File: config.mk
export PLATFORM = ihp-sg13g2
export DESIGN_NAME = dmem_ctrl
export DESIGN_NICKNAME = d
export VERILOG_FILES = /design/src/rtl/dmem_ctrl_pkg.sv /design/src/rtl/dmem_ctrl_lane.sv /design/src/rtl/dmem_ctrl.sv
export SDC_FILE = /design/constraint.sdc
export NUM_CORES = 1
export LEC_CHECK = 0
export BUFFER_PORTS_ARGS = -buffer_cell sg13g2_buf_2
export CAP_MARGIN = 20
export CORE_ASPECT_RATIO = 0.7
export CORE_MARGIN = 24
export CORE_UTILIZATION = 35
export DETAILED_ROUTE_END_ITERATION = 6
export SYNTH_ARGS = -nofsm -noshare
export SYNTH_HDL_FRONTEND = slang
export SYNTH_SLANG_ARGS = --single-unit
File: constraint.sdc
create_clock -name clk -period 6.2 [get_ports clk]
set_input_delay 1.86 -clock clk [delete_from_list [all_inputs] [get_ports clk]]
set_output_delay 1.86 -clock clk [all_outputs]
set_load 0.01 [all_outputs]
File: src/rtl/dmem_ctrl_pkg.sv
// ---------------------------------------------------------------------------
// dmem_ctrl_pkg
//   Shared definitions for the data-memory access controller:
//   - controller state encoding
//   - bus transfer size codes (SIZE_B / SIZE_H / SIZE_W)
//   - MEM-stage operation codes (alucontrolM values for loads and stores)
//   - small decode helpers used by the controller and its lane unit
// ---------------------------------------------------------------------------
package dmem_ctrl_pkg;

  typedef enum logic [1:0] {
    ST_IDLE = 2'd0,
    ST_REQ  = 2'd1,
    ST_WAIT = 2'd2,
    ST_DONE = 2'd3
  } dmem_state_e;

  localparam logic [1:0] SIZE_B = 2'd0;
  localparam logic [1:0] SIZE_H = 2'd1;
  localparam logic [1:0] SIZE_W = 2'd2;

  localparam logic [7:0] EXE_LB_OP  = 8'b1110_0000;
  localparam logic [7:0] EXE_LBU_OP = 8'b1110_0100;
  localparam logic [7:0] EXE_LH_OP  = 8'b1110_0001;
  localparam logic [7:0] EXE_LHU_OP = 8'b1110_0101;
  localparam logic [7:0] EXE_LW_OP  = 8'b1110_0011;
  localparam logic [7:0] EXE_SB_OP  = 8'b1110_1000;
  localparam logic [7:0] EXE_SH_OP  = 8'b1110_1001;
  localparam logic [7:0] EXE_SW_OP  = 8'b1110_1011;

  function automatic logic op_is_load(input logic [7:0] op);
    case (op)
      EXE_LB_OP, EXE_LBU_OP, EXE_LH_OP, EXE_LHU_OP, EXE_LW_OP: return 1'b1;
      default:                                                 return 1'b0;
    endcase
  endfunction

  function automatic logic op_is_store(input logic [7:0] op);
    case (op)
      EXE_SB_OP, EXE_SH_OP, EXE_SW_OP: return 1'b1;
      default:                         return 1'b0;
    endcase
  endfunction

  // Non-memory codes fall into the word bucket; they are never issued.
  function automatic logic [1:0] op_size(input logic [7:0] op);
    case (op)
      EXE_LB_OP, EXE_LBU_OP, EXE_SB_OP: return SIZE_B;
      EXE_LH_OP, EXE_LHU_OP, EXE_SH_OP: return SIZE_H;
      default:                          return SIZE_W;
    endcase
  endfunction

  function automatic logic op_misaligned(input logic [7:0] op, input logic [1:0] lo);
    logic r;
    r = 1'b0;
    if (op_is_load(op) || op_is_store(op)) begin
      case (op_size(op))
        SIZE_H:  r = lo[0];
        SIZE_W:  r = |lo;
        default: r = 1'b0;
      endcase
    end else begin
      r = 1'b0;
    end
    return r;
  endfunction

  // Forces the low address bits onto the natural boundary of the access.
  function automatic logic [1:0] align_low(input logic [7:0] op, input logic [1:0] lo);
    case (op_size(op))
      SIZE_H:  return {lo[1], 1'b0};
      SIZE_W:  return 2'b00;
      default: return lo;
    endcase
  endfunction

endpackage

File: src/rtl/dmem_ctrl_lane.sv
// ---------------------------------------------------------------------------
// dmem_ctrl_lane  (purely combinational)
//   Byte-lane steering for the data-memory controller.
//   Store side: op + low address -> byte strobes, lane-replicated data, size.
//   Load side : op + low address + raw bus word -> extended load result.
// Ports
//   i_op        in  8   MEM-stage operation code
//   i_addr_lo   in  2   low byte-address bits (already aligned)
//   i_wdata     in  32  raw store value (rt)
//   i_rdata     in  32  raw word returned by the bus
//   o_wstrb     out 4   byte enables (0 for anything but a store)
//   o_wdata     out 32  replicated store data
//   o_size      out 2   transfer size code
//   o_load_data out 32  sign/zero-extended load result
// ---------------------------------------------------------------------------
module dmem_ctrl_lane
  import dmem_ctrl_pkg::*;
(
  input  logic [7:0]  i_op,
  input  logic [1:0]  i_addr_lo,
  input  logic [31:0] i_wdata,
  input  logic [31:0] i_rdata,
  output logic [3:0]  o_wstrb,
  output logic [31:0] o_wdata,
  output logic [1:0]  o_size,
  output logic [31:0] o_load_data
);

  logic [7:0]  w_byte;
  logic [15:0] w_half;

  // Store strobes and replicated write data
  always_comb begin
    o_size  = op_size(i_op);
    o_wstrb = 4'b0000;
    o_wdata = 32'h0000_0000;
    case (i_op)
      EXE_SB_OP: begin
        o_wstrb = 4'b0001 << i_addr_lo;
        o_wdata = {4{i_wdata[7:0]}};
      end
      EXE_SH_OP: begin
        o_wstrb = i_addr_lo[1] ? 4'b1100 : 4'b0011;
        o_wdata = {2{i_wdata[15:0]}};
      end
      EXE_SW_OP: begin
        o_wstrb = 4'b1111;
        o_wdata = i_wdata;
      end
      default: begin
        o_wstrb = 4'b0000;
        o_wdata = 32'h0000_0000;
      end
    endcase
  end

  // Byte / halfword selection from the returned word
  always_comb begin
    case (i_addr_lo)
      2'd0:    w_byte = i_rdata[7:0];
      2'd1:    w_byte = i_rdata[15:8];
      2'd2:    w_byte = i_rdata[23:16];
      2'd3:    w_byte = i_rdata[31:24];
      default: w_byte = 8'h00;
    endcase
    if (i_addr_lo[1]) begin
      w_half = i_rdata[31:16];
    end else begin
      w_half = i_rdata[15:0];
    end
  end

  // Load extension
  always_comb begin
    case (i_op)
      EXE_LB_OP:  o_load_data = {{24{w_byte[7]}}, w_byte};
      EXE_LBU_OP: o_load_data = {24'h00_0000, w_byte};
      EXE_LH_OP:  o_load_data = {{16{w_half[15]}}, w_half};
      EXE_LHU_OP: o_load_data = {16'h0000, w_half};
      EXE_LW_OP:  o_load_data = i_rdata;
      default:    o_load_data = 32'h0000_0000;
    endcase
  end

endmodule

File: src/rtl/dmem_ctrl.sv
// ---------------------------------------------------------------------------
// dmem_ctrl
//   MEM-stage data-memory access controller. Takes one load/store per
//   instruction, runs the sram-like req/addr_ok/data_ok handshake, freezes the
//   pipeline until the access completes and returns extended load data.
//
// Configuration macro: DMEM_ADDR_EXC_EN
//   defined   : misaligned half/word accesses raise adel/ades in the request
//               cycle and are never issued.
//   undefined : adel/ades tied low, low address bits forced aligned.
//
// Ports
//   clk, resetn                 clock, synchronous active-low reset
//   mem_req/op/addr/wdata       access presented by the MEM stage
//   mem_hold                    pipeline frozen by another stall source
//   flush                       exception/eret flush of the MEM stage
//   stall_out                   freeze request to the hazard unit
//   rdata_out / rdata_valid     extended load result
//   adel / ades                 load / store address error
//   data_req/wr/size/addr/wstrb/wdata, data_addr_ok/data_ok/rdata : bus side
// ---------------------------------------------------------------------------
module dmem_ctrl
  import dmem_ctrl_pkg::*;
#(
  parameter int AW = 32
) (
  input  logic          clk,
  input  logic          resetn,
  input  logic          mem_req,
  input  logic [7:0]    mem_op,
  input  logic [AW-1:0] mem_addr,
  input  logic [31:0]   mem_wdata,
  input  logic          mem_hold,
  input  logic          flush,
  output logic          stall_out,
  output logic [31:0]   rdata_out,
  output logic          rdata_valid,
  output logic          adel,
  output logic          ades,
  output logic          data_req,
  output logic          data_wr,
  output logic [1:0]    data_size,
  output logic [AW-1:0] data_addr,
  output logic [3:0]    data_wstrb,
  output logic [31:0]   data_wdata,
  input  logic          data_addr_ok,
  input  logic          data_data_ok,
  input  logic [31:0]   data_rdata
);

  dmem_state_e   r_state;
  dmem_state_e   w_next_state;

  logic [7:0]    r_op;
  logic [AW-1:0] r_addr;
  logic [31:0]   r_wdata;
  logic [3:0]    r_wstrb;
  logic [1:0]    r_size;
  logic          r_is_load;
  logic          r_is_store;
  logic          r_cancel;
  logic [31:0]   r_rdata;

  logic          w_is_load;
  logic          w_is_store;
  logic          w_is_mem;
  logic          w_addr_err;
  logic          w_accept;
  logic          w_cancel;
  logic          w_bus_done;
  logic [AW-1:0] w_aligned_addr;
  logic [7:0]    w_lane_op;
  logic [1:0]    w_lane_lo;
  logic [3:0]    w_lane_wstrb;
  logic [31:0]   w_lane_wdata;
  logic [1:0]    w_lane_size;
  logic [31:0]   w_lane_load;

  assign w_is_load      = op_is_load(mem_op);
  assign w_is_store     = op_is_store(mem_op);
  assign w_is_mem       = w_is_load | w_is_store;
  assign w_aligned_addr = {mem_addr[AW-1:2], align_low(mem_op, mem_addr[1:0])};

`ifdef DMEM_ADDR_EXC_EN
  assign w_addr_err = (r_state == ST_IDLE) & mem_req & op_misaligned(mem_op, mem_addr[1:0]);
`else
  assign w_addr_err = 1'b0;
`endif

  assign w_accept = (r_state == ST_IDLE) & mem_req & ~flush & w_is_mem & ~w_addr_err;

  // A flush arriving in the same cycle as data_ok still cancels the result.
  assign w_cancel = r_cancel | flush;

  assign w_bus_done = ((r_state == ST_REQ) & data_addr_ok & data_data_ok) |
                      ((r_state == ST_WAIT) & data_data_ok);

  // The lane unit sees the incoming access while idle (to build the request)
  // and the latched access afterwards (to extend the returned word).
  assign w_lane_op = (r_state == ST_IDLE) ? mem_op : r_op;
  assign w_lane_lo = (r_state == ST_IDLE) ? w_aligned_addr[1:0] : r_addr[1:0];

  dmem_ctrl_lane u_lane (
    .i_op        (w_lane_op),
    .i_addr_lo   (w_lane_lo),
    .i_wdata     (mem_wdata),
    .i_rdata     (data_rdata),
    .o_wstrb     (w_lane_wstrb),
    .o_wdata     (w_lane_wdata),
    .o_size      (w_lane_size),
    .o_load_data (w_lane_load)
  );

  // State register
  always_ff @(posedge clk) begin
    if (!resetn) begin
      r_state <= ST_IDLE;
    end else begin
      r_state <= w_next_state;
    end
  end

  // Next-state logic
  always_comb begin
    w_next_state = r_state;
    case (r_state)
      ST_IDLE: begin
        if (w_accept) begin
          w_next_state = ST_REQ;
        end else begin
          w_next_state = ST_IDLE;
        end
      end
      ST_REQ: begin
        if (data_addr_ok && data_data_ok) begin
          w_next_state = w_cancel ? ST_IDLE : ST_DONE;
        end else if (data_addr_ok) begin
          w_next_state = ST_WAIT;
        end else begin
          w_next_state = ST_REQ;
        end
      end
      ST_WAIT: begin
        if (data_data_ok) begin
          w_next_state = w_cancel ? ST_IDLE : ST_DONE;
        end else begin
          w_next_state = ST_WAIT;
        end
      end
      ST_DONE: begin
        // Holding in DONE keeps the same instruction from being issued twice.
        if (flush || !mem_hold) begin
          w_next_state = ST_IDLE;
        end else begin
          w_next_state = ST_DONE;
        end
      end
      default: w_next_state = ST_IDLE;
    endcase
  end

  // Output logic
  always_comb begin
    stall_out   = 1'b0;
    data_req    = 1'b0;
    rdata_valid = 1'b0;
    adel        = 1'b0;
    ades        = 1'b0;
    if (!resetn) begin
      stall_out = 1'b0;
    end else begin
      case (r_state)
        ST_IDLE: begin
          stall_out = w_accept;
          adel      = w_addr_err & w_is_load;
          ades      = w_addr_err & w_is_store;
        end
        ST_REQ: begin
          stall_out = 1'b1;
          data_req  = 1'b1;
        end
        ST_WAIT: begin
          stall_out = 1'b1;
        end
        ST_DONE: begin
          rdata_valid = r_is_load;
        end
        default: begin
          stall_out = 1'b0;
        end
      endcase
    end
  end

  // Request fields captured at acceptance; stable until the next access
  always_ff @(posedge clk) begin
    if (!resetn) begin
      r_op       <= 8'h00;
      r_addr     <= '0;
      r_wdata    <= 32'h0000_0000;
      r_wstrb    <= 4'b0000;
      r_size     <= 2'b00;
      r_is_load  <= 1'b0;
      r_is_store <= 1'b0;
    end else if (w_accept) begin
      r_op       <= mem_op;
      r_addr     <= w_aligned_addr;
      r_wdata    <= w_lane_wdata;
      r_wstrb    <= w_lane_wstrb;
      r_size     <= w_lane_size;
      r_is_load  <= w_is_load;
      r_is_store <= w_is_store;
    end
  end

  // Cancel flag: a flushed access still completes on the bus but is discarded
  always_ff @(posedge clk) begin
    if (!resetn) begin
      r_cancel <= 1'b0;
    end else if (w_next_state == ST_IDLE) begin
      r_cancel <= 1'b0;
    end else if (flush && ((r_state == ST_REQ) || (r_state == ST_WAIT))) begin
      r_cancel <= 1'b1;
    end
  end

  // Load result capture on completion of a live load
  always_ff @(posedge clk) begin
    if (!resetn) begin
      r_rdata <= 32'h0000_0000;
    end else if (w_bus_done && !w_cancel && r_is_load) begin
      r_rdata <= w_lane_load;
    end
  end

  assign rdata_out  = r_rdata;
  assign data_wr    = r_is_store;
  assign data_size  = r_size;
  assign data_addr  = r_addr;
  assign data_wstrb = r_wstrb;
  assign data_wdata = r_wdata;

endmodule

Yosys cells after proc, flatten, opt, wreduce, memory -nomap -nowiden
Index checks and enable logic that the tools add are counted.
{"block": "word_totals", "ff_bits": 115, "inputBits": 111, "out_inout_bits": 108, "word_cells": 91}
{"block": "classes", "eq_ne": 24, "shifts": 1, "muxes": 26, "n_bitwise": 11, "n_reduce_logical": 19}
{"cell": "$pmux 32 s5", "count": 1}
{"cell": "$eq 8x8->1 const B", "count": 16}
{"cell": "$pmux 32 s3", "count": 1}
{"cell": "$pmux 8 s4", "count": 1}
{"cell": "$mux 16", "count": 1}
{"cell": "$reduce_or 3->1", "count": 5}
{"cell": "$mux 2", "count": 6}
{"cell": "$pmux 2 s2", "count": 3}
{"cell": "$pmux 4 s3", "count": 1}
{"cell": "$eq 2x2->1 const B", "count": 5}
{"cell": "$mux 1", "count": 8}
{"cell": "$mux 8", "count": 1}
{"cell": "$pmux 2 s4", "count": 1}
{"cell": "$and 1x1->1", "count": 6}
{"cell": "$eq 2x1->1 const B", "count": 3}
{"cell": "$logic_not 2->1", "count": 3}
{"cell": "$reduce_or 5->1", "count": 1}
{"cell": "$logic_and 1x1->1", "count": 4}
{"cell": "$mux 4", "count": 1}
{"cell": "$reduce_or 2->1", "count": 2}
{"cell": "$shl 1x2->4 const A", "count": 1}
{"cell": "$or 1x1->1", "count": 3}
{"cell": "$logic_not 1->1", "count": 2}
{"cell": "$logic_or 1x1->1", "count": 2}
{"cell": "other kinds (2)", "count": 3}

Logic depth before layout (Yosys ltp)
Gate-level depths: netlist of run 1.
{"block": "logic_depth", "depth_word": 9, "mapped_depth": 12, "depth_no_buf": 7}

Cells and area by module
From an unflattened synthesis of run 1, not the netlist that was laid out.
{"block": "hier_totals", "hier_cells": 807, "area_unflattened_um2": 12441.9}
{"mod": "dmem_ctrl", "instances": 1, "cells_per_inst": 586, "area_per_inst_um2": 10236.8, "seq_area_each_um2": 5633.7}
{"mod": "dmem_ctrl_lane", "instances": 1, "cells_per_inst": 221, "area_per_inst_um2": 2205.1, "seq_area_each_um2": 0.0}

Worst setup path after synthesis of run 1
No wires, ideal clock.
{"block": "synth_path", "path_type": "input -> output", "from": "in mem_op[6]", "to": "out stall_out", "arrival_time_ps": 2833, "required_time_ps": 4340, "setup_slack_ps": 1507, "cell_stages": 9, "n_path_buf": 3, "path_cell_list": "and2_1 > buf_1 > and3_1 > nand4_1 > a21oi_1 > buf_2 > buf_2 > o21ai_1 > inv_1"}
{"block": "synth_between", "elab_chain_cells": 7, "word_cells_on_any_way": 16, "classes_between": "8 x eq/ne; 4 x mux; 2 x bitwise; 2 x reduce/logical"}
{"item": "start, declared", "line_no": "dmem_ctrl.sv:30", "text": "input logic [7:0] mem_op,"}
{"item": "$eq 8x8->1, on equally long branches", "line_no": "dmem_ctrl_pkg.sv:32, dmem_ctrl_pkg.sv:39"}
{"item": "$reduce_or 5->1 or $reduce_or 3->1 (tied branches)", "line_no": "dmem_ctrl_pkg.sv:32, dmem_ctrl_pkg.sv:39"}
{"item": "$mux 1, on equally long branches", "line_no": "dmem_ctrl_pkg.sv:32, dmem_ctrl_pkg.sv:39"}
{"item": "$or 1x1->1 *", "line_no": "dmem_ctrl.sv:81", "text": "assign w_is_mem = w_is_load | w_is_store;"}
{"item": "$and 1x1->1 *", "line_no": "dmem_ctrl.sv:90", "text": "assign w_accept = (r_state == ST_IDLE) & mem_req & ~flush & w_is_mem & ~w_addr_err;"}
{"item": "$pmux 1 s2 *", "line_no": "dmem_ctrl.sv:172", "text": "case (r_state)"}
{"item": "$mux 1 *", "line_no": "dmem_ctrl.sv:169", "text": "if (!resetn) begin"}
{"item": "end, declared", "line_no": "dmem_ctrl.sv:35", "text": "output logic stall_out,"}
Mark *: on every way between the ends. The rest lies on a longest branch, timed or not.

Worst setup path after layout of run 1
{"block": "layout_path", "from": "in mem_op[7]", "to": "out stall_out"}
The elaborated chain is that of the path after synthesis.

==> results.json, run 1 <==
{
  "synth_top_cell_by_area": "dfrbpq_1",
  "seqPwrFrac": 0.469,
  "gp_congestion": 0.5414,
  "power_density_mw_per_mm2": 142.1,
  "max_freq_mhz": 204.8,
  "port_buffers": 216,
  "reg2reg_to": "data_wdata[12]",
  "r2r_slack_ns": 3.86,
  "nFillCells": 1823,
  "drv_slew": 0,
  "syn-instance-count": 675,
  "grt_pass1_wl_mm": 45.54,
  "r2r_start": "r_state[1]",
  "nets": 1169,
  "synth_warnings": 1,
  "p_sw_mw": 0.3447,
  "swShare": 0.1602,
  "start_util": 0.3600,
  "cp-start-kind": "input port",
  "hold_start": "r_op[4]",
  "hold_slack_ns": 0.2755,
  "htreeDepth": 5,
  "wl_metal2_mm": 15.66,
  "drt_iter0_drc": 302,
  "grt_max_degree": 17,
  "drc_errors": 0,
  "dr.pass1.iters": 4,
  "synth_seq_cells": 115,
  "wl_metal4_um": 592,
  "dr_wl_metal3_mm": 14.86,
  "rsz0062_at_grt": "false",
  "metal3_usage": 0.1427,
  "hold_viol": 0,
  "status": "finished with violations",
  "die_w_um": 258.9,
  "worstMarginPinSlew_ns": 0.4651,
  "vias": 5822,
  "cts_tree": "built",
  "required_ns": 4.34,
  "p_int_mw": 1.806,
  "syn_area_per_cell_sq_um": 16.14,
  "crit_path_frequent_cell": "buf_2",
  "critical_path_class": "input port to output pin",
  "hp-class": "flip-flop to flip-flop",
  "metal4_usage": 0,
  "n_tap_cell": 0,
  "fin_crit_sh": 0.7876,
  "postRouteAntennaNets": 0,
  "clk_pin_slew_worst_paths_ns": 0.02,
  "crit_chain": "buf_2, nor2b_2, and3_1, nand4_1, a21oi_1, o21ai_1, inv_1, buf_2",
  "track_usage": 0.08037,
  "diodes": 0,
  "ctsHoldBuffers": 0,
  "whs_path_depth": 1,
  "grt_util_metal2": 0.1820,
  "hpwl_mm": 25.53,
  "postCtsResizedCells": 0,
  "finalSetupViolations": 0,
  "power_frac_comb": 0.032,
  "synthToLayoutAreaGrowth_pct": 38.95,
  "io_pins": 219,
  "clock_skew_ns": 0.004159,
  "antenna_found_initial": 0,
  "wl_per_cell_um": 29.11,
  "cp_slowest_cell": "a21oi_1",
  "syn_area_sq_mm": 0.01090,
  "dieArea_sq_mm": 0.05064,
  "cts_buffers": 49,
  "synth_top_area_frac": 0.5171,
  "fp-row-count": 38,
  "drive_gt1_frac": 0.2572,
  "yosys-top-cells-area": "dfrbpq_1 (52%), nand2_1 (9.9%), a21oi_1 (7.2%), a221oi_1 (6.7%), o21ai_1 (5.0%)",
  "hold-path-endpoint": "r_op[4]",
  "slew-limit-headroom": 0.8145,
  "cts.sinks": 115,
  "drv_cap": 0,
  "p_clk_frac": 0.499,
  "cp_slowest_stage_delay_ns": 0.32,
  "worstRegToRegCells": 10,
  "globalRouteOverflowTotal": 0,
  "synth.distinct_cells": 34,
  "worstPathArrival_ns": 3.02,
  "tns_ns": 0,
  "fanout_violations": 1,
  "cts-root-buf": "buf_8",
  "wirelength_mm": 31.12,
  "leakagePower_nw": 1025,
  "critPathCaptureType": "output pin",
  "die_y_um": 195.6,
  "seq_area_frac_synth": 0.5171,
  "violations": "max-fanout violations",
  "path_max_fanout": 6,
  "clk_latency_ns": 0.37,
  "post-cts-setup-buffers": 0,
  "core-area_sq_mm": 0.03027,
  "cts_max_path_buffers": 3,
  "min_period_ns": 4.883,
  "vias_per_cell": 5.446,
  "ir_drop_mv": 3.331,
  "grt_pass1_vias": 6340,
  "grt.busiest_layer": "Metal2"
}
## logic make-up after synthesis
group,Yosys count,share of synthesized area
buf+inv,77,0.06112
compound gates,210,0.2035
xor+xnor,1,0.001332
other cells,2,0.001332
mux,14,0.02331
simple gates,256,0.1923
flops,115,0.5171
## routing by layer
layer	vias up	share of wire
Metal1	3124	-
Metal2	2616	0.50
Metal3	82	0.48
Metal4	0	0.019
Metal5	-	0
## critical path: cells and delay by family
kind / cells / cell delay [ns]
buffers and inverters: 3 / 0.18
AO/OA/AOI/OAI: 2 / 0.45
AND/OR/NAND/NOR: 3 / 0.52
## metrics by stage
| step | instances | power (mW) | worst slack [ns] | util | instance area, sq um |
|---|---|---|---|---|---|
| 3_5_place_dp | 1007 | 1.084 | 1.353 | 0.4481 | 13560 |
| 3_3_place_gp | 1007 | 1.084 | 1.421 | 0.4481 | 13560 |
| 2_1_floorplan | 790 | 1.046 | 1.507 | - | 11730 |
| 4_1_cts | 1069 | 2.159 | 1.348 | 0.5002 | 15140 |
| 5_1_grt | 1069 | 2.215 | 1.203 | 0.5002 | 15140 |
| 6_report | 1069 | 2.152 | 1.317 | 0.5002 | 15140 |
## cell usage in the layout (no fill, tap or decap), drive strengths merged
cell type | netlist | final
or2 | 4 | 4
or3 | 1 | 1
xor2 | 1 | 1
and2 | 11 | 11
nand4 | 4 | 4
o21ai | 60 | 60
nand2b | 5 | 5
inv | 14 | 27
and3 | 11 | 11
a21o | 1 | 1
nand3 | 15 | 15
tielo | 1 | 2
buf | 63 | 329
nor2 | 30 | 30
and4 | 2 | 2
a21oi | 91 | 91
nor3 | 13 | 13
tiehi | 1 | 115
a22oi | 8 | 8
a221oi | 50 | 50
nand2 | 149 | 149
dfrbpq | 115 | 115
nor2b | 9 | 9
or4 | 2 | 2
mux2 | 14 | 14
## cell type report
type	count	area, sq um	area share
inverter	14	76.20	0.005034
tie	117	849.1	0.05609
clock buffer	49	1504	0.09935
timing repair buffer	280	2424	0.1601
clock inverter	13	70.76	0.004674
sequential	115	5634	0.3721
multi-input combinational	481	4581	0.3026
## cell usage after synthesis
cell / n
nor3_1: 12
nand4_1: 4
tiehi: 1
o21ai_1: 60
or4_1: 2
nor2b_1: 8
a21o_1: 1
nor2_1: 27
or2_1: 4
a21oi_1: 87
a22oi_1: 8
inv_1: 14
and2_1: 11
buf_2: 17
buf_16: 1
tielo: 1
buf_4: 2
a21oi_2: 4
nand3_1: 15
nor3_2: 1
nor2b_2: 1
buf_8: 3
and3_1: 11
and4_1: 2
mux2_1: 14
xor2_1: 1
nand2b_1: 5
nor2_2: 3
buf_1: 40
or3_1: 1
dfrbpq_1: 115
nand2_1: 148
a221oi_1: 50
nand2_2: 1
## power by group through the flow
stage	Clock, mW	Combinational (mW)	Sequential (mW)
floorplan	0	0.0287	1.02
global placement	0	0.0660	1.02
detailed placement	0	0.0665	1.02
CTS	1.08	0.0667	1.01
global route	1.13	0.0757	1.01
finish	1.07	0.0684	1.01
## worst max-delay path by stage
stage	slack, ns	endpoint	startpoint	cells after the start
2_1_floorplan	1.51	stall_out	mem_op[6]	9
3_3_place_gp	1.42	stall_out	mem_op[7]	8
3_5_place_dp	1.35	stall_out	mem_op[7]	8
4_1_cts	1.35	stall_out	mem_op[7]	8
5_1_grt	1.20	stall_out	mem_op[7]	8
6_report	1.32	stall_out	mem_op[7]	8
## sequential cells by signal (all words and copies together), names as in the netlist, 2 cells and up
name        count
data_wdata     32
data_wstrb      4
rdata_out      32
r_op            8
data_addr      32
data_size       2
r_state         2
Power figures use the tool's default switching activity.
==> inputs of run 2 (changes only) <==
- clock period: 6.2 -> 4.65 ns (I/O delays scaled with it)
==> run 2 against run 1 <==
Net effect: the flow still finishes with violations (max-fanout violations); sequential share of layout area hardly changed; total power rose by 33%; routed wire length is 1.2% higher; global-route usage rose by 0.072 points; critical endpoint unchanged.
==> results.json, run 2 (synthesized netlist as in run 1, its figures left out) <==
{
  "status": "finished with violations",
  "violations": "max-fanout violations",
  "nets": 1171,
  "tns_ns": 0,
  "swShare": 0.1608,
  "max_freq_mhz": 254.8,
  "nFillCells": 1836,
  "drc_errors": 0,
  "seqCellArea_sq_mm": 0.005634,
  "post-cts-setup-buffers": 0,
  "crit_path_frequent_cell": "buf_2",
  "die_y_um": 195.6,
  "postRouteAntennaNets": 0,
  "clk_latency_ns": 0.37,
  "clk_pin_slew_worst_paths_ns": 0.02,
  "drv_slew": 0,
  "vias": 5940,
  "synthToLayoutAreaGrowth_pct": 39.08,
  "clock_skew_ns": 0.004746,
  "worstMarginPinSlew_ns": 0.4774,
  "multi_input_area_sq_mm": 0.004581,
  "grt_pass1_vias": 6355,
  "cp_slowest_cell": "a21oi_1",
  "fin_crit_sh": 0.8441,
  "die_w_um": 258.9,
  "diodes": 0,
  "vias_per_cell": 5.546,
  "n_tap_cell": 0,
  "start_util": 0.3600,
  "drt_iter0_drc": 296,
  "track_usage": 0.08109,
  "drv_cap": 0,
  "cts_max_path_buffers": 3,
  "p_clk_frac": 0.499,
  "final_core_util": 0.5007,
  "worstPathArrival_ns": 2.53,
  "crit_buf_inv": 3,
  "globalRouteOverflowTotal": 0,
  "cp-start-kind": "input port",
  "crit_chain": "buf_2, nor2b_2, and3_1, nand4_1, a21oi_1, o21ai_1, inv_1, buf_2",
  "port_buffers": 216,
  "fp-row-count": 38,
  "antenna_found_initial": 0,
  "slew-limit-headroom": 0.8096,
  "cts_buffers": 49,
  "layout_common_cells": "buf_2 (216), nand2_1 (148), dfrbpq_1 (115), tiehi (115), a21oi_1 (87)",
  "core-area_sq_mm": 0.03027,
  "dr.pass1.iters": 4,
  "required_ns": 3.25,
  "min_period_ns": 3.925,
  "hp-class": "flip-flop to flip-flop",
  "ctsHoldBuffers": 0,
  "critical_path_class": "input port to output pin",
  "grt_pass1_wl_mm": 46.05,
  "drive_gt1_frac": 0.2568,
  "seqPwrFrac": 0.469,
  "cts_tree": "built",
  "gp_congestion": 0.5427,
  "critical_path.top_delay_family": "simple AND/OR/NAND/NOR gates",
  "grt_max_degree": 17,
  "hold_slack_ns": 0.2818,
  "path_max_fanout": 6,
  "cts-root-buf": "buf_8",
  "rsz0062_at_grt": "false",
  "hpwl_mm": 25.81,
  "power_frac_comb": 0.032,
  "hold_viol": 0,
  "postCtsResizedCells": 0,
  "p_sw_mw": 0.4615,
  "mostFrequentLayoutCell": "buf_2",
  "power_density_mw_per_mm2": 189.4,
  "ir_drop_mv": 5.215,
  "wl_per_cell_um": 29.40,
  "wirelength_mm": 31.49,
  "htreeDepth": 5,
  "cp_slowest_stage_delay_ns": 0.32,
  "leakagePower_nw": 1021,
  "cts.sinks": 115,
  "finalSetupViolations": 0,
  "fanout_violations": 1,
  "critPathCaptureType": "output pin",
  "io_pins": 219,
  "p_int_mw": 2.408,
  "dieArea_sq_mm": 0.05064
}
-- run 2: cell count changes in the layout (fill, tap and decap cells not counted), sizes merged --
cell  before  now
buf      329  331
-- run 2: cell type report --
class	instances	share of cell area
inverters	14	0.005029
tie cells	117	0.05603
clock buffers	49	0.09926
flip-flops and latches	115	0.3718
repair buffers	282	0.1609
clock inverters	13	0.004670
multi-input cells	481	0.3023
-- run 2: path summary, 6_finish.rpt --
path	from	endpoint	slack (ns)	cells past startpoint
worst max-delay path	mem_op[7]	stall_out	0.73	8
worst min-delay path	r_op[4]	r_op[4]	0.28	1
worst max register to register	r_state[1]	data_wdata[11]	2.17	11
worst min register to register	r_op[4]	r_op[4]	0.28	1
-- run 2: routing by layer --
metal	wire, um	GRT usage	share of wire
Metal2	16250	0.1876	0.52
Metal3	14800	0.1408	0.47
Metal4	398	0	0.013
Metal5	35	0	0.0011
-- run 2: power groups by stage --
stage / registers, mW / clock network, mW / logic [mW]
floorplan: 1.36 / 0 / 0.0383
global placement: 1.36 / 0 / 0.0880
detailed placement: 1.36 / 0 / 0.0889
CTS: 1.35 / 1.45 / 0.0892
global route: 1.35 / 1.50 / 0.101
finish: 1.35 / 1.43 / 0.0909
-- run 2: through the flow --
step | setup slack [ns] | instance area [sq um] | total power [mW] | cells
after floorplan | 0.8873 | 11730 | 1.395 | 790
after global placement | 0.7824 | 13580 | 1.445 | 1009
after detailed placement | 0.7391 | 13580 | 1.446 | 1009
after CTS | 0.7329 | 15150 | 2.883 | 1071
after global routing | 0.6357 | 15150 | 2.950 | 1071
final | 0.7251 | 15150 | 2.871 | 1071
==> inputs of run 3 (changes only) <==
- clock period: 4.65 -> 3.5 ns (I/O delays scaled with it)
==> run 3 against run 2 <==
Net effect: the run still ends with max-fanout violations unresolved; critical path depth did not move; setup slack got worse by 0.39 ns; clock skew barely moved; cell count did not move; largest cell class unchanged; largest power group unchanged.
==> results.json, run 3 (synthesized netlist as in run 1, its figures left out) <==
{
  "status": "finished with violations",
  "violations": "max-fanout violations",
  "ir_drop_mv": 9.302,
  "diodes": 0,
  "finalSetupViolations": 0,
  "wl_metal4_um": 639,
  "worstPathArrival_ns": 2.11,
  "gp_congestion": 0.5474,
  "drt_iter0_drc": 349,
  "drv_slew": 0,
  "vias": 5907,
  "fin_crit_sh": 0.9033,
  "cts.sinks": 115,
  "p_int_mw": 3.199,
  "wl_per_cell_um": 29.28,
  "htreeDepth": 5,
  "slew-limit-headroom": 0.8274,
  "post-cts-setup-buffers": 0,
  "grt_max_degree": 17,
  "drv_cap": 0,
  "worstMarginPinSlew_ns": 0.4328,
  "dr_wl_metal3_mm": 14.82,
  "start_util": 0.3600,
  "cts-root-buf": "buf_8",
  "n_tap_cell": 0,
  "mostFrequentLayoutCell": "buf_2",
  "postRouteAntennaNets": 0,
  "cts_max_path_buffers": 3,
  "cts_tree": "built",
  "critical_path_class": "input port to output pin",
  "grt_pass1_wl_mm": 46.16,
  "fanout_violations": 1,
  "layout_common_cells": "buf_2 (216), nand2_1 (148), dfrbpq_1 (115), tiehi (115), a21oi_1 (87)",
  "path_max_fanout": 5,
  "rsz0062_at_grt": "false",
  "seqPwrFrac": 0.469,
  "wl_metal2_mm": 15.90,
  "p_clk_frac": 0.500,
  "swShare": 0.1618,
  "globalRouteOverflowTotal": 0,
  "synthToLayoutAreaGrowth_pct": 39.08,
  "worstRegToRegCells": 11,
  "tns_ns": 0,
  "max_freq_mhz": 316.3,
  "leakagePower_nw": 1019,
  "required_ns": 2.45,
  "io_pins": 219,
  "p_sw_mw": 0.6175,
  "nFillCells": 1842,
  "postCtsResizedCells": 0,
  "vias_per_cell": 5.515,
  "port_buffers": 216,
  "power_density_mw_per_mm2": 251.9,
  "antenna_found_initial": 0,
  "dr.pass1.iters": 4,
  "core-area_sq_mm": 0.03027,
  "hold_start": "r_op[4]",
  "reg2reg_to": "data_wdata[22]",
  "die_y_um": 195.6,
  "drive_gt1_frac": 0.2568,
  "multi_input_area_sq_mm": 0.004581,
  "clk_pin_slew_worst_paths_ns": 0.02,
  "cts_buffers": 49,
  "r2r_slack_ns": 1.16,
  "nets": 1171,
  "hold-path-endpoint": "r_op[4]",
  "fp-row-count": 38,
  "die_w_um": 258.9,
  "cp-start-kind": "input port",
  "min_period_ns": 3.161,
  "grt_pass1_vias": 6364,
  "hold_viol": 0,
  "ctsHoldBuffers": 0,
  "clock_skew_ns": 0.004956,
  "seqCellArea_sq_mm": 0.005634,
  "critPathCaptureType": "output pin",
  "wirelength_mm": 31.36,
  "power_mw": 3.817,
  "dieArea_sq_mm": 0.05064,
  "hpwl_mm": 25.85,
  "whs_path_depth": 1,
  "clk_latency_ns": 0.36,
  "hp-class": "flip-flop to flip-flop",
  "power_frac_comb": 0.032,
  "track_usage": 0.08052,
  "drc_errors": 0,
  "r2r_start": "r_state[1]"
}
==> run 3: how the worst max path moves through the flow <==
stage | startpoint | to | cells after the start
after floorplan | mem_op[6] | stall_out | 9
after global placement | mem_op[7] | stall_out | 8
after detailed placement | mem_op[7] | data_wdata[22] | 12
after CTS | mem_op[7] | stall_out | 8
after global routing | mem_op[7] | stall_out | 8
final | mem_op[7] | stall_out | 8
==> run 3: power by group through the flow <==
stage / clock network (mW) / logic (mW) / registers [mW]
finish: 1.91 / 0.121 / 1.79
global route: 2.00 / 0.134 / 1.79
CTS: 1.93 / 0.119 / 1.79
detailed placement: 0 / 0.118 / 1.80
global placement: 0 / 0.117 / 1.80
floorplan: 0 / 0.0508 / 1.80
==> run 3: worst max-delay path, cell delays in order <==
cell and delay [ns]:
buf_2 0.05, nor2b_2 0.15, and3_1 0.16, nand4_1 0.22
a21oi_1 0.24, o21ai_1 0.11, inv_1 0.04, buf_2 0.09
==> run 3: area by class of cell <==
cell class                      instances  share of cell area
Inverter                               14            0.005029
Timing Repair Buffer                  282              0.1609
Clock buffer                           49             0.09926
Clock inverter                         13            0.004670
Multi-Input combinational cell        481              0.3023
Tie cell                              117             0.05603
Sequential cell                       115              0.3718
==> run 3: through the flow <==
step / utilization / cell area (sq um) / setup slack, ns / hold WS (ns) / std cells
after detailed placement: 0.4486 / 13580 / 0.3550 / 0.2862 / 1009
final: 0.5007 / 15150 / 0.3386 / 0.2900 / 1071
after floorplan: - / 11730 / 0.4273 / 0.2565 / 790
after global placement: 0.4486 / 13580 / 0.4275 / 0.2695 / 1009
after global routing: 0.5007 / 15150 / 0.2528 / 0.3045 / 1071
after CTS: 0.5007 / 15150 / 0.3507 / 0.2947 / 1071
==> run 3: metal layers <==
| layer | vias up | share of wire | global-route usage |
|---|---|---|---|
| Metal1 | 3138 | - | - |
| Metal2 | 2685 | 0.51 | 0.1826 |
| Metal3 | 84 | 0.47 | 0.1420 |
| Metal4 | 0 | 0.020 | 0.0009298 |
| Metal5 | - | 0 | 0 |
